File: config.mk
export PLATFORM = ihp-sg13g2
export DESIGN_NAME = sum_uart_tx
export DESIGN_NICKNAME = d
export VERILOG_FILES = /design/src/rtl/sum_uart_pkg.sv /design/src/rtl/uart_baud_gen.sv /design/src/rtl/sum_uart_tx.sv
export SDC_FILE = /design/constraint.sdc
export NUM_CORES = 1
export LEC_CHECK = 0
export ABC_AREA = 1
export BUFFER_PORTS_ARGS = -buffer_cell sg13g2_buf_2
export CAP_MARGIN = 40
export CORE_MARGIN = 35
export CORE_UTILIZATION = 45
export DETAILED_ROUTE_END_ITERATION = 8
export SYNTH_ARGS = -nofsm -noshare
export SYNTH_HDL_FRONTEND = slang
export SYNTH_SLANG_ARGS = --single-unit
export TNS_END_PERCENT = 5
File: constraint.sdc
create_clock -name clk -period 2 [get_ports clk]
set_clock_uncertainty 0.15 [all_clocks]
set_input_delay 0.4 -clock clk [delete_from_list [all_inputs] [get_ports clk]]
set_output_delay 0.4 -clock clk [all_outputs]
set_load 0.02 [all_outputs]
File: src/rtl/sum_uart_pkg.sv
// Shared types and constants for the sum/latch UART transmitter.
package sum_uart_pkg;

    // Frame sequencer states
    typedef enum logic [2:0] {
        ST_IDLE   = 3'd0,
        ST_START  = 3'd1,
        ST_DATA   = 3'd2,
        ST_PARITY = 3'd3,
        ST_STOP   = 3'd4
    } tx_state_e;

    // Parity modes
    localparam int PAR_NONE = 0;
    localparam int PAR_EVEN = 1;
    localparam int PAR_ODD  = 2;

    // Parity bit for a data byte: even mode is the XOR of the bits, odd mode its inverse
    function automatic logic parity_bit(input logic [7:0] data, input int mode);
        logic p;
        p = ^data;
        return (mode == PAR_ODD) ? ~p : p;
    endfunction

endpackage

File: src/rtl/uart_baud_gen.sv
// Bit-cell timer: counts 0..CLKS_PER_BIT-1 and pulses bit_done on the last count.
// clear restarts the cell so every state entry begins a fresh, full-length cell.
module uart_baud_gen
    import sum_uart_pkg::*;
#(
    parameter int CLKS_PER_BIT = 16
) (
    input  logic clk,
    input  logic reset,
    input  logic clear,
    output logic bit_done
);

    localparam int CNT_W = (CLKS_PER_BIT > 2) ? $clog2(CLKS_PER_BIT) : 1;
    localparam logic [CNT_W-1:0] LAST_CNT = CNT_W'(CLKS_PER_BIT - 1);

    logic [CNT_W-1:0] cnt_q;
    logic [CNT_W-1:0] cnt_d;

    // Next count: restart on clear or at the end of a cell, otherwise advance
    always_comb begin
        cnt_d = cnt_q;
        if (clear) begin
            cnt_d = '0;
        end else if (cnt_q == LAST_CNT) begin
            cnt_d = '0;
        end else begin
            cnt_d = cnt_q + CNT_W'(1);
        end
    end

    // Counter register
    always_ff @(posedge clk or posedge reset) begin
        if (reset) begin
            cnt_q <= '0;
        end else begin
            cnt_q <= cnt_d;
        end
    end

    assign bit_done = (cnt_q == LAST_CNT);

endmodule

File: src/rtl/sum_uart_tx.sv
// UART transmitter for the sum/latch result byte. One-entry holding register
// in front of the shift register lets the next byte queue during a frame;
// a queued byte follows the previous stop bit with no idle gap.
module sum_uart_tx
    import sum_uart_pkg::*;
#(
    parameter int CLK_FREQ  = 10_000_000,
    parameter int BAUD_RATE = 9600,
    parameter int PARITY    = 0,
    parameter int STOP_BITS = 1
) (
    input  logic       clk,
    input  logic       reset,
    input  logic       uart_tx_en,
    input  logic [7:0] uart_tx_data,
    output logic       uart_txd,
    output logic       uart_tx_busy,
    output logic       uart_tx_ready,
    output logic       uart_tx_overrun
);

    localparam int CLKS_PER_BIT = CLK_FREQ / BAUD_RATE;
    localparam logic LAST_STOP  = (STOP_BITS == 2) ? 1'b1 : 1'b0;

    if (CLKS_PER_BIT < 2) begin : g_bad_clks_per_bit
        $error("sum_uart_tx: CLK_FREQ/BAUD_RATE must be at least 2");
    end
    if (PARITY < PAR_NONE || PARITY > PAR_ODD) begin : g_bad_parity
        $error("sum_uart_tx: PARITY must be 0, 1 or 2");
    end
    if (STOP_BITS != 1 && STOP_BITS != 2) begin : g_bad_stop_bits
        $error("sum_uart_tx: STOP_BITS must be 1 or 2");
    end

    tx_state_e  state_q, state_d;
    logic [7:0] hold_q, hold_d;
    logic       hold_full_q, hold_full_d;
    logic [7:0] shift_q, shift_d;
    logic [2:0] idx_q, idx_d;
    logic       stop_q, stop_d;
    logic       txd_q, txd_d;
    logic       busy_q, busy_d;
    logic       ready_q, ready_d;
    logic       ovr_q, ovr_d;

    logic       bit_done_s;
    logic       clear_s;
    logic       accept_s;
    logic       load_s;

    uart_baud_gen #(
        .CLKS_PER_BIT(CLKS_PER_BIT)
    ) u_baud (
        .clk     (clk),
        .reset   (reset),
        .clear   (clear_s),
        .bit_done(bit_done_s)
    );

    // Next-state logic for the sequencer, holding register and registered outputs
    always_comb begin
        state_d = state_q;
        idx_d   = idx_q;
        stop_d  = stop_q;

        accept_s = uart_tx_en & ready_q;
        load_s   = hold_full_q & ((state_q == ST_IDLE) |
                   ((state_q == ST_STOP) & bit_done_s & (stop_q == LAST_STOP)));

        case (state_q)
            ST_IDLE: begin
                if (load_s) begin
                    state_d = ST_START;
                end else begin
                    state_d = ST_IDLE;
                end
            end
            ST_START: begin
                if (bit_done_s) begin
                    state_d = ST_DATA;
                    idx_d   = 3'd0;
                end else begin
                    state_d = ST_START;
                end
            end
            ST_DATA: begin
                if (bit_done_s) begin
                    if (idx_q == 3'd7) begin
                        state_d = (PARITY != PAR_NONE) ? ST_PARITY : ST_STOP;
                        stop_d  = 1'b0;
                    end else begin
                        idx_d = idx_q + 3'd1;
                    end
                end else begin
                    idx_d = idx_q;
                end
            end
            ST_PARITY: begin
                if (bit_done_s) begin
                    state_d = ST_STOP;
                    stop_d  = 1'b0;
                end else begin
                    state_d = ST_PARITY;
                end
            end
            ST_STOP: begin
                if (bit_done_s) begin
                    if (stop_q == LAST_STOP) begin
                        state_d = load_s ? ST_START : ST_IDLE;
                    end else begin
                        stop_d = 1'b1;
                    end
                end else begin
                    stop_d = stop_q;
                end
            end
            default: begin
                state_d = ST_IDLE;
            end
        endcase

        // Accept and drain never coincide: accepting needs ready, i.e. holding empty
        shift_d     = load_s ? hold_q : shift_q;
        hold_d      = accept_s ? uart_tx_data : hold_q;
        hold_full_d = accept_s ? 1'b1 : (load_s ? 1'b0 : hold_full_q);

        case (state_d)
            ST_IDLE:   txd_d = 1'b1;
            ST_START:  txd_d = 1'b0;
            ST_DATA:   txd_d = shift_d[idx_d];
            ST_PARITY: txd_d = parity_bit(shift_d, PARITY);
            ST_STOP:   txd_d = 1'b1;
            default:   txd_d = 1'b1;
        endcase

        busy_d  = (state_d != ST_IDLE) | hold_full_d;
        ready_d = ~hold_full_d;
        ovr_d   = uart_tx_en & ~ready_q;

        // Fresh bit cell on every state entry; held at zero while idle
        clear_s = (state_q == ST_IDLE) | (state_d != state_q);
    end

    // State, datapath and output registers
    always_ff @(posedge clk or posedge reset) begin
        if (reset) begin
            state_q     <= ST_IDLE;
            hold_q      <= 8'h00;
            hold_full_q <= 1'b0;
            shift_q     <= 8'h00;
            idx_q       <= 3'd0;
            stop_q      <= 1'b0;
            txd_q       <= 1'b1;
            busy_q      <= 1'b0;
            ready_q     <= 1'b1;
            ovr_q       <= 1'b0;
        end else begin
            state_q     <= state_d;
            hold_q      <= hold_d;
            hold_full_q <= hold_full_d;
            shift_q     <= shift_d;
            idx_q       <= idx_d;
            stop_q      <= stop_d;
            txd_q       <= txd_d;
            busy_q      <= busy_d;
            ready_q     <= ready_d;
            ovr_q       <= ovr_d;
        end
    end

    assign uart_txd        = txd_q;
    assign uart_tx_busy    = busy_q;
    assign uart_tx_ready   = ready_q;
    assign uart_tx_overrun = ovr_q;

endmodule

Word level (Yosys, flattened, before mapping)
Cells that the tools add are included.
{"block": "word_totals", "reg_bits": 39, "input_bits": 11}
{"block": "classes", "eq_ne": 14, "n_lt_le_gt_ge": 1, "n_addsub": 2, "muxes": 26, "n_reduce_logical": 5, "bitwise_logic": 11}
{"cell": "$mux 3", "n": 8}
{"cell": "$mux 11", "n": 2}
{"cell": "$pmux 3 s5", "n": 1}
{"cell": "$eq 3x2->1 const B", "n": 4}
{"cell": "$add 11x1->11 const B", "n": 1}
{"cell": "$eq 11x11->1 const B", "n": 1}
{"cell": "$mux 1", "n": 9}
{"cell": "$mux 8", "n": 1}
{"cell": "$ne 2x2->1 const B", "n": 4}
{"cell": "$reduce_xor 8->1", "n": 1}
{"cell": "$eq 3x1->1 const B", "n": 2}
{"cell": "$eq 3x3->1 const B", "n": 2}
{"cell": "$pmux 1 s3", "n": 2}
{"cell": "$pmux 3 s2", "n": 1}
{"cell": "$reduce_bool 3->1", "n": 2}
{"cell": "$and 1x1->1", "n": 5}
{"cell": "$reduce_and 5->1", "n": 1}
{"cell": "$lt 3x4->1 const B", "n": 1}
{"cell": "$add 3x1->3 const B", "n": 1}
{"cell": "$bmux 1 s3", "n": 1}
{"cell": "$logic_not 3->1", "n": 1}
{"cell": "$ne 3x3->1", "n": 1}
{"cell": "$not 1->1", "n": 3}
{"cell": "$or 1x1->1", "n": 3}
{"cell": "$mux 2", "n": 1}

Depth between registers and ports, before layout
Gate-level depths: netlist (run 1).
{"block": "depth", "ltp_word": 12, "ltp_mapped": 16}

Cells and area by module
A second synthesis (run 1) with hierarchy kept.
{"block": "unflattened", "cells_unflattened": 256, "hier_area_um2": 3659.6}
{"mod": "sum_uart_tx", "area_each_um2": 2725.2, "cells_per_inst": 197, "instances": 1}
{"mod": "uart_baud_gen", "area_each_um2": 934.4, "cells_per_inst": 59, "instances": 1}

Least setup slack after synthesis (run 1)
Ideal clock, no wire load.
{"block": "synth_path", "kind": "reg-to-reg", "from": "register u_baud.cnt_q[0]", "to": "register txd_q, in the netlist uart_txd", "synth_period_minus_slack_ns": 1.415, "setup_time_ns": 0.118, "path_stages_with_launch": 16, "n_path_buf": 1, "arrival_ns": 1.147, "slack_ns": 0.585, "path_cell_list": "dfrbpq_1 nor2_2 nand2_2 nor2_2 nand2_2 nand2_2 nand2_2 buf_8 nand2b_1 nand2_2 xnor2_1 xnor2_1 nand2_1 nand2_1 nor2_1 nor2_1"}
{"block": "synth_via", "elab_chain_len": 11, "word_cells_on_any_way": 23}
{"element": "start, declared", "line": "uart_baud_gen.sv:17", "rtl": "logic [CNT_W-1:0] cnt_q;"}
{"element": "start signal, assigned", "line": "uart_baud_gen.sv:37", "rtl": "cnt_q <= cnt_d;"}
{"element": "$eq 11x11->1 (*)", "line": "uart_baud_gen.sv:41", "rtl": "assign bit_done = (cnt_q == LAST_CNT);"}
{"element": "$and 1x1->1 (2 in series)", "line": "sum_uart_tx.sv:68", "rtl": "((state_q == ST_STOP) & bit_done_s & (stop_q == LAST_STOP)));"}
{"element": "$or 1x1->1", "line": "sum_uart_tx.sv:67", "rtl": "load_s = hold_full_q & ((state_q == ST_IDLE) |"}
{"element": "$and 1x1->1", "line": "sum_uart_tx.sv:67"}
{"element": "$mux 1", "line": "sum_uart_tx.sv:72, sum_uart_tx.sv:109"}
{"element": "$mux 3", "line": "sum_uart_tx.sv:108", "rtl": "if (stop_q == LAST_STOP) begin"}
{"element": "$mux 3", "line": "sum_uart_tx.sv:107", "rtl": "if (bit_done_s) begin"}
{"element": "$pmux 3 s5", "line": "sum_uart_tx.sv:70", "rtl": "case (state_q)"}
{"element": "$eq 3x2->1 or $eq 3x1->1 (tied branches)", "line": "sum_uart_tx.sv:127", "rtl": "case (state_d)"}
{"element": "$pmux 1 s3 (*)", "line": "sum_uart_tx.sv:127"}
{"element": "end signal, assigned", "line": "sum_uart_tx.sv:164", "rtl": "txd_q <= txd_d;"}
{"element": "end, declared", "line": "sum_uart_tx.sv:41", "rtl": "logic txd_q, txd_d;"}
Mark *: on every way between the ends. The rest lies on a longest branch, timed or not. The select of a mux whose other input is x is not followed.
A chain may end at the register's enable or synchronous reset.

Final worst setup path (run 1)
{"block": "layout_path", "from": "register u_baud.cnt_q[4]", "to": "register txd_q, in the netlist uart_txd"}
Same word-level chain as after synthesis.

==> metrics, run 1 <==
status finished, final reports clean; most common cell after layout, fill and taps aside nand2_1; crit path max fanout 8; largest net degree at the start of global routing 9; share of cells above drive strength 1 16.0%; Synth Instances 243; CP required 1.96 ns; pre-CTS WS 0.254 ns; CP endpoint kind flip-flop; tap cell count 0; post-synthesis xor/xnor area fraction 3.19%; DP HPWL 4410 um; mux cell area share after synthesis 2.99%; # IOs 15; worst slew pin tran 0.248 ns; Tot Pwr 2.30 mW; Compound-Gate Fraction of Synth Area 3.09%; Post-CTS Setup Inserts 0; clk buf depth 2; worst min-delay path startpoint uart_tx_ready$_DFF_PP1_; largest cells by area after synthesis dfrbpq_1 (51%), nand2_1 (8.2%), nor2_1 (7.0%); number of hold buffers added after CTS 0; Static Leak 256 nW; initial antenna violation count 0; dominant cell type by area after synthesis dfrbpq_1; via count 1,481; DRT Wirelength 5490 um; grt total ovfl 0; Core Box Area 0.00780 mm^2; top cell type's share of synthesized area 51.2%; simple-gate share of the synthesized area 32.0%; drc violations 0; CTS-repair resized insts 0; latest clock arrival within the worst-skew pair 0.23 ns; worst flop-to-flop path startpoint u_baud.cnt_q[4]$_DFF_PP0_; internal reg-to-reg setup slack 0.23 ns; largest family of logic cells by synthesized area simple AND/OR/NAND/NOR gates; initial core utilization 46.6%; htree depth 3; first-pass GRT wire length 9110 um; pwr/cell area 587 mW/mm^2; WL Metal2 3100 um; die area 0.0256 mm^2; Metal3 Wirelength 2360 um; num rows 23; startpoint types flip-flop; Syn Std Cell Area 0.00364 mm^2; final worst slack 0.232 ns; antenna-violating nets left 0; max cap viols 0; routability congestion estimate 0.474; final hold violation count 0; drt via density 5.39; ANT cells 0; DRT Pass-1 Iters 4; initial drt markers 85; worst vdd ir 4520 uV; # setup viols final 0; RSZ-0062 raised after global routing false; Fillers 475; average wire per standard cell 19.9 um; worst r2r dst uart_txd$_DFF_PP1_; CTS Root Cell buf_4; syn nets 254; crit share post-route 88.4%; die height 160 um; crit path DAT 1.73 ns; CTS tree built; Setup CP Type reg -> reg; Port Buffers 14; Max Slew Vio Count 0; die width 160 um; Min-Delay Path Depth 2; synthesized flop and latch total 38; most frequent cells in the layout nand2_1 (41), dfrbpq_1 (38), inv_1 (37); clock transition at the registers of the reported paths 0.04 ns; synthesis-to-finish area growth 7.78%; number of global-route vias before repair 1,559; hold worst-path end uart_tx_overrun$_DFF_PP0_; R2R cell count 15; Clock Sinks 38; final net count 286; Distinct cells, synth 23; Final Critical Period 1.77 ns; Total GRT Usage 3.13%; post-synthesis sequential area ratio 51.2%; setup TNS 0 ns; FMAX 566 MHz; HP Class reg -> reg; Synthesis Warnings 1; max-fanout violation count 0; DR WL Metal4 23 um; Mapped Avg Cell Area 15.0 um^2; Inserted Clock Buffers 9; Rel. slew slack 90.1%
==> registers in the layout, indices dropped and copies added (netlist names) <==
signal / count
hold_q: 8
uart_tx_busy: 1
state_q: 3
uart_tx_overrun: 1
shift_q: 8
hold_full_q: 1
u_baud.cnt_q: 11
uart_tx_ready: 1
uart_txd: 1
idx_q: 3
==> cells in the mapped netlist, drive strengths merged <==
cell and instances:
xnor2 8, nand3b 3, dfrbpq 38, buf 4, nor3 10, nand2b 6, inv 37, and2 1
nand2 53, a22oi 2, nor2b 1, mux2 6, nand4 1, nor2 39, o21ai 4, nand3 24
a21oi 6
==> report_power, final <==
part           switching, mW  internal, mW
sequential            0.0710          1.33
clock                  0.167         0.168
combinational          0.311         0.248
==> worst max-delay path, stage by stage, from the launching register on <==
cell	delay (ns)
dfrbpq_1	0.21
nand3_1	0.12
nor2_2	0.11
nand2_2	0.11
nand2_2	0.11
nand2_2	0.12
buf_1	0.15
nand2b_1	0.06
nand2_1	0.08
xnor2_1	0.11
nand2_1	0.05
nand2_1	0.07
nand2_1	0.05
nand2_1	0.05
nor2_1	0.06
nor2_1	0.04
==> cell families after synthesis <==
family,after synthesis
and+or+nand+nor,138
buffers and inverters,41
DFF,38
AOI/OAI and AO/OA,12
xor gates and xnor gates,8
muxes,6
==> layout make-up <==
type	instances	area, um^2	share of cell area (%)
multi-input cells	164	1500	38.3
repair buffers	25	210	5.37
clock buffers	9	131	3.33
flip-flops and latches	38	1860	47.5
clock inverters	2	10.9	0.278
inverters	37	205	5.23
==> metrics by stage <==
| step | hold WS (ns) | cell area, um^2 | std cells | utilization [%] |
|---|---|---|---|---|
| floorplan | 0.0953 | 3640 | 243 | - |
| CTS | 0.118 | 3920 | 275 | 50.2 |
| global placement | 0.102 | 3780 | 264 | 48.4 |
| global route | 0.130 | 3920 | 275 | 50.2 |
| finish | 0.118 | 3920 | 275 | 50.2 |
| detailed placement | 0.107 | 3780 | 264 | 48.4 |
==> metal layers <==
| metal | GRT usage (%) | part of all wire [%] | vias to the layer above |
|---|---|---|---|
| Metal1 | - | - | 859 |
| Metal2 | 7.57 | 57 | 618 |
| Metal3 | 5.19 | 43 | 4 |
| Metal4 | 0 | 0.42 | 0 |
| Metal5 | 0 | 0 | - |
==> how the worst max path moves through the flow <==
| stage | startpoint | end | cells past startpoint | slack, ns |
|---|---|---|---|---|
| 2_1_floorplan | reset | hold_full_q$_DFF_PP0_ | 1 | 0.58 |
| 3_3_place_gp | u_baud.cnt_q[0]$_DFF_PP0_ | uart_txd$_DFF_PP1_ | 16 | 0.31 |
| 3_5_place_dp | u_baud.cnt_q[10]$_DFF_PP0_ | uart_txd$_DFF_PP1_ | 15 | 0.25 |
| 4_1_cts | u_baud.cnt_q[10]$_DFF_PP0_ | uart_txd$_DFF_PP1_ | 15 | 0.23 |
| 5_1_grt | u_baud.cnt_q[4]$_DFF_PP0_ | uart_txd$_DFF_PP1_ | 15 | 0.05 |
| 6_report | u_baud.cnt_q[4]$_DFF_PP0_ | uart_txd$_DFF_PP1_ | 15 | 0.23 |
No activity file was read; power rests on OpenSTA's default activity.
==> run 2: changes to the inputs <==
--- a/config.mk
+++ b/config.mk
@@ -8,9 +8,13 @@
 export ABC_AREA = 1
 export BUFFER_PORTS_ARGS = -buffer_cell sg13g2_buf_2
 export CAP_MARGIN = 40
+export CELL_PAD_IN_SITES_DETAIL_PLACEMENT = 1
+export CELL_PAD_IN_SITES_GLOBAL_PLACEMENT = 2
 export CORE_MARGIN = 35
-export CORE_UTILIZATION = 45
+export CORE_UTILIZATION = 39
+export CTS_CLUSTER_DIAMETER = 30
 export DETAILED_ROUTE_END_ITERATION = 8
+export PLACE_DENSITY_LB_ADDON = 0.1
 export SYNTH_ARGS = -nofsm -noshare
 export SYNTH_HDL_FRONTEND = slang
 export SYNTH_SLANG_ARGS = --single-unit
==> metrics, run 2 (same netlist as run 1, synthesis figures left out) <==
Total GRT Usage 3.24% (was 3.13%); HP Class reg -> reg (unchanged); htree depth 3 (unchanged); initial core utilization 41.5% (was 46.6%); CP endpoint kind flip-flop (unchanged); tap cell count 0 (unchanged); clock transition at the registers of the reported paths 0.04 ns (about the same); Inst Count DP 265 (was 264); DP HPWL 4940 um (was 4410 um); max reg flops 11 (unchanged); final hold violation count 0 (unchanged); max-fanout violation count 0 (unchanged); critical path's largest stage delay 0.20 ns (was 0.21 ns); most frequent cells in the layout nand2_1 (41), dfrbpq_1 (38), inv_1 (37) (unchanged); die area 0.0277 mm^2 (was 0.0256 mm^2); switching portion of total power 24.6% (was 23.9%); first-pass GRT wire length 10,400 um (was 9110 um); DRT Wirelength 6240 um (was 5490 um); number of hold buffers added after CTS 0 (unchanged); post-route insts no fill 279 (was 275); # setup viols final 0 (unchanged); top flop regs u_baud.cnt_q: 11 flops, hold_q: 8 flops, shift_q: 8 flops (unchanged); Tot Pwr 2.34 mW (was 2.30 mW); crit-path cells nor2_2, nand2_2, nor2_2, nand2_2, nand2_2, nand2_2, buf_1, nand2_1, nand2_2, xnor2_1, nand2_1, nand2_1, nand2_1, nand2_1, nor2_1, nor2_1 (was nand3_1, nor2_2, nand2_2, nand2_2, nand2_2, buf_1, nand2b_1, nand2_1, xnor2_1, nand2_1, nand2_1, nand2_1, nand2_1, nor2_1, nor2_1); CP delay by family, top simple AND/OR/NAND/NOR gates (unchanged); CTS Root Cell buf_4 (unchanged); initial antenna violation count 0 (unchanged); startpoint types flip-flop (unchanged); Metal3 Wirelength 3220 um (was 2360 um); pwr/cell area 590 mW/mm^2 (was 587 mW/mm^2); highest routed metal layer Metal4 (unchanged); crit path max fanout 8 (unchanged); Final Critical Period 1.82 ns (was 1.77 ns); Core Box Area 0.00875 mm^2 (was 0.00780 mm^2); P_int 1.76 mW (was 1.75 mW); drt via density 5.61 (was 5.39); grt total ovfl 0 (unchanged); WP buf/inv 1 (unchanged); Inserted Clock Buffers 9 (unchanged); largest net degree at the start of global routing 9 (unchanged); drc violations 0 (unchanged); num rows 24 (was 23); crit share post-route 91.1% (was 88.4%); synthesis-to-finish area growth 8.83% (was 7.78%); die height 167 um (was 160 um); most common cell after layout, fill and taps aside nand2_1 (unchanged); clk buf depth 2 (unchanged); routability congestion estimate 0.487 (was 0.474); latest clock arrival within the worst-skew pair 0.23 ns (about the same); crit path DAT 1.79 ns (was 1.73 ns); via count 1,566 (was 1,481); worst slew pin tran 0.234 ns (was 0.248 ns); die width 167 um (was 160 um); share of power burned in registers 60.3% (was 61.1%); number of global-route vias before repair 1,767 (was 1,559); crit path max-delay cell type dfrbpq_1 (unchanged); CP required 1.96 ns (about the same); average wire per standard cell 22.4 um (was 19.9 um); final net count 290 (was 286); CTS tree built (unchanged); Clock power frac 15.0% (was 14.6%); Net Sw Power 575 uW (was 549 uW); initial drt markers 70 (was 85); DRT Pass-1 Iters 4 (unchanged); status finished, final reports clean (unchanged); max cap viols 0 (unchanged); RSZ-0062 raised after global routing false (unchanged); Port Buffers 14 (unchanged); setup TNS 0 ns (unchanged); Clock Sinks 38 (unchanged); Setup CP Type reg -> reg (unchanged); Max Slew Vio Count 0 (unchanged); DR WL Metal4 29 um (was 23 um); Largest Register u_baud.cnt_q (unchanged); ANT cells 0 (unchanged); antenna-violating nets left 0 (unchanged); Rel. slew slack 90.7% (was 90.1%); Comb power frac 24.7% (was 24.3%); # IOs 15 (unchanged); Static Leak 289 nW (was 256 nW); FMAX 549 MHz (was 566 MHz); share of cells above drive strength 1 16.5% (was 16.0%); WL Metal2 2990 um (was 3100 um); worst vdd ir 4550 uV (was 4520 uV)
-- run 2: through the flow --
step	utilization [%]	worst slack, ns	hold slack [ns]	area, um^2
after global placement	43.3	0.245	0.110	3790
final	45.2	0.178	0.112	3960
after CTS	44.9	0.178	0.117	3930
after floorplan	-	0.581	0.0953	3640
after global routing	45.2	0.00877	0.122	3960
after detailed placement	43.3	0.197	0.109	3790
-- run 2: metal layers --
metal,vias to the layer above,global-route usage (%)
Metal1,862,-
Metal2,700,6.96
Metal3,4,6.07
Metal4,0,0
Metal5,-,0
-- run 2: final timing paths --
check | startpoint | to | slack (ns) | cells after the start
max in group asynchronous | reset | hold_full_q$_DFF_PP0_ | 0.95 | 4
max | u_baud.cnt_q[0]$_DFF_PP0_ | uart_txd$_DFF_PP1_ | 0.18 | 16
max reg2reg | u_baud.cnt_q[0]$_DFF_PP0_ | uart_txd$_DFF_PP1_ | 0.18 | 16
min reg2reg | uart_tx_ready$_DFF_PP1_ | uart_tx_overrun$_DFF_PP0_ | 0.11 | 2
min in group asynchronous | reset | shift_q[5]$_DFF_PP0_ | 0.31 | 2
min | uart_tx_ready$_DFF_PP1_ | uart_tx_overrun$_DFF_PP0_ | 0.11 | 2
-- run 2: repair_timing --
item,in CTS,in global routing
resized for setup,0,0
setup buffers,0,3
setup endpoints to repair,0,3
-- run 2: worst min-delay path, stage by stage (launching register included) --
cell	delay, ns
dfrbpq_1	0.18
nand2_1	0.03
inv_1	0.02
-- run 2: final cells by class --
cell class	instances	area, um^2
Multi-Input combinational cell	164	1500
Clock buffer	9	131
Timing Repair Buffer	29	249
Fill cell	626	4800
Sequential cell	38	1860
Inverter	37	205
Clock inverter	2	10.9
-- run 2: power groups by stage --
| stage | Sequential, mW | Combinational (mW) | Clock, mW |
|---|---|---|---|
| floorplan | 1.40 | 0.454 | 0 |
| global placement | 1.42 | 0.573 | 0 |
| detailed placement | 1.42 | 0.575 | 0 |
| CTS | 1.41 | 0.578 | 0.358 |
| global route | 1.42 | 0.664 | 0.391 |
| finish | 1.41 | 0.578 | 0.350 |
==> run 3: changes to the inputs <==
--- a/config.mk
+++ b/config.mk
@@ -11,9 +11,11 @@
 export CELL_PAD_IN_SITES_DETAIL_PLACEMENT = 1
 export CELL_PAD_IN_SITES_GLOBAL_PLACEMENT = 2
 export CORE_MARGIN = 35
-export CORE_UTILIZATION = 39
+export CORE_UTILIZATION = 43
+export CTS_BUF_LIST = sg13g2_buf_8
 export CTS_CLUSTER_DIAMETER = 30
 export DETAILED_ROUTE_END_ITERATION = 8
+export HOLD_SLACK_MARGIN = 0.15
 export PLACE_DENSITY_LB_ADDON = 0.1
 export SYNTH_ARGS = -nofsm -noshare
 export SYNTH_HDL_FRONTEND = slang
==> constraint.sdc (replaced) <==
create_clock -name clk -period 2.1 [get_ports clk]
set_clock_uncertainty 0.15 [all_clocks]
set_input_delay 0.42 -clock clk [delete_from_list [all_inputs] [get_ports clk]]
set_output_delay 0.42 -clock clk [all_outputs]
set_load 0.02 [all_outputs]
==> metrics, run 3 (same netlist as run 1, synthesis figures left out) <==
initial antenna violation count 0 (unchanged); Hold WS 0.148 ns (was 0.112 ns); most frequent cells in the layout nand2_1 (41), dfrbpq_1 (38), inv_1 (37) (unchanged); crit share post-route 84.5% (was 91.1%); Port Buffers 14 (unchanged); Comb power frac 23.2% (was 24.7%); DP HPWL 5000 um (was 4940 um); final net count 287 (was 290); antenna-violating nets left 0 (unchanged); clk buf depth 2 (unchanged); most common cell after layout, fill and taps aside nand2_1 (unchanged); CP required 2.01 ns (was 1.96 ns); worst slew pin tran 0.243 ns (was 0.234 ns); final worst slack 0.325 ns (was 0.178 ns); Critical Path Source u_baud.cnt_q[5]$_DFF_PP0_ (was u_baud.cnt_q[0]$_DFF_PP0_); synthesis-to-finish area growth 10.7% (was 8.83%); first-pass GRT wire length 10,100 um (was 10,400 um); worst flop-to-flop path startpoint u_baud.cnt_q[5]$_DFF_PP0_ (was u_baud.cnt_q[0]$_DFF_PP0_); DRT Wirelength 6160 um (was 6240 um); worst vdd ir 4140 uV (was 4550 uV); RSZ-0062 raised after global routing false (unchanged); worst min-delay path startpoint hold_q[7]$_DFFE_PP0P_ (was uart_tx_ready$_DFF_PP1_); Inst Count DP 263 (was 265); switching portion of total power 23.5% (was 24.6%); htree depth 3 (unchanged); average wire per standard cell 22.3 um (was 22.4 um); die width 162 um (was 167 um); top flop regs u_baud.cnt_q: 11 flops, hold_q: 8 flops, shift_q: 8 flops (unchanged); share of power burned in registers 55.7% (was 60.3%); drc violations 0 (unchanged); Final Critical Period 1.77 ns (was 1.82 ns); initial core utilization 45.6% (was 41.5%); Total GRT Usage 3.44% (was 3.24%); max reg flops 11 (unchanged); max cap viols 0 (unchanged); crit path DAT 1.68 ns (was 1.79 ns); HP Class reg -> reg (unchanged); CTS tree built (unchanged); pwr/cell area 599 mW/mm^2 (was 590 mW/mm^2); drt via density 5.59 (was 5.61); grt total ovfl 0 (unchanged); final hold violation count 0 (unchanged); Net Sw Power 567 uW (was 575 uW); Setup CP Type reg -> reg (unchanged); via count 1,542 (was 1,566); share of cells above drive strength 1 15.9% (was 16.5%); routability congestion estimate 0.480 (was 0.487); post-route insts no fill 276 (was 279); Clock power frac 21.0% (was 15.0%); die area 0.0262 mm^2 (was 0.0277 mm^2); Rel. slew slack 90.3% (was 90.7%); P_int 1.84 mW (was 1.76 mW); CP endpoint kind flip-flop (unchanged); # setup viols final 0 (unchanged); internal reg-to-reg setup slack 0.33 ns (was 0.18 ns); ANT cells 0 (unchanged); Clock Sinks 38 (unchanged); crit path max fanout 8 (unchanged); # IOs 15 (unchanged); Inserted Clock Buffers 9 (unchanged); largest net degree at the start of global routing 9 (unchanged); DRT Pass-1 Iters 4 (unchanged); FMAX 564 MHz (was 549 MHz); max-fanout violation count 0 (unchanged); num rows 23 (was 24); startpoint types flip-flop (unchanged); tap cell count 0 (unchanged); Largest Register u_baud.cnt_q (unchanged); Max Slew Vio Count 0 (unchanged); clock transition at the registers of the reported paths 0.03 ns (was 0.04 ns); Static Leak 238 nW (was 289 nW); status finished, final reports clean (unchanged); number of global-route vias before repair 1,698 (was 1,767); CTS Root Cell buf_8 (was buf_4); initial drt markers 56 (was 70); latest clock arrival within the worst-skew pair 0.17 ns (was 0.23 ns); pre-CTS WS 0.300 ns (was 0.197 ns); Core Box Area 0.00797 mm^2 (was 0.00875 mm^2); setup TNS 0 ns (unchanged); die height 162 um (was 167 um)
## run 3: changes by cell type in the layout (fill, tap and decap cells not counted)
cell / delta
buf_8: +9
dlygate4sd3_1: +2
buf_1: -3
buf_2: -1
buf_4: -10
## run 3: repair_timing
| action | CTS | global route |
|---|---|---|
| hold buffers | 2 | 0 |
| setup buffers | 0 | 0 |
| hold endpoints to repair | 2 | 0 |
| gates resized for setup | 0 | 0 |
## run 3: path summary, 6_finish.rpt
| check | endpoint | cells past startpoint |
|---|---|---|
| min in group asynchronous | shift_q[6]$_DFF_PP0_ | 2 |
| setup reg to reg | uart_txd$_DFF_PP1_ | 16 |
| hold / removal | hold_q[7]$_DFFE_PP0P_ | 2 |
| setup / recovery | uart_txd$_DFF_PP1_ | 16 |
| max in group asynchronous | u_baud.cnt_q[1]$_DFF_PP0_ | 4 |
| hold reg to reg | hold_q[7]$_DFFE_PP0P_ | 2 |
## run 3: final cells by class
cell class              count  area (um^2)
clock buffers               9          212
flip-flops and latches     38         1860
fillers                   570         3940
multi-input cells         164         1500
clock inverters             2         10.9
repair buffers             26          236
inverters                  37          205
## run 3: critical path: stages, from the launching register on
cell and delay [ns]:
dfrbpq_1 0.18, inv_1 0.06, nand2_1 0.07, nor2_2 0.10, nand2_2 0.11, nand2_2 0.11
nand2_2 0.11, buf_1 0.17, nand2_1 0.10, nand2_2 0.08, xnor2_1 0.11, nand2_1 0.04
nand2_1 0.08, nand2_1 0.05, nand2_1 0.05, nor2_1 0.06, nor2_1 0.04
## run 3: through the flow
step                instance area (um^2)  total power, mW  utilization (%)
finish                              4030             2.41             50.5
detailed placement                  3770             1.91             47.3
global route                        4030             2.55             50.5
floorplan                           3640             1.77                -
CTS                                 4030             2.44             50.5
global placement                    3770             1.90             47.3
## run 3: power groups by stage
stage          sequential, mW  combinational (mW)  clock (mW)
2_1_floorplan            1.33               0.432           0
5_1_grt                  1.36               0.643       0.547
4_1_cts                  1.35               0.575       0.519
3_3_place_gp             1.35               0.542           0
3_5_place_dp             1.36               0.552           0
6_report                 1.34               0.561       0.507
## run 3: layer usage
layer | wire length [um] | GRT usage (%)
Metal5 | 0 | 0
Metal3 | 2960 | 6.26
Metal4 | 15 | 0
Metal2 | 3180 | 7.60
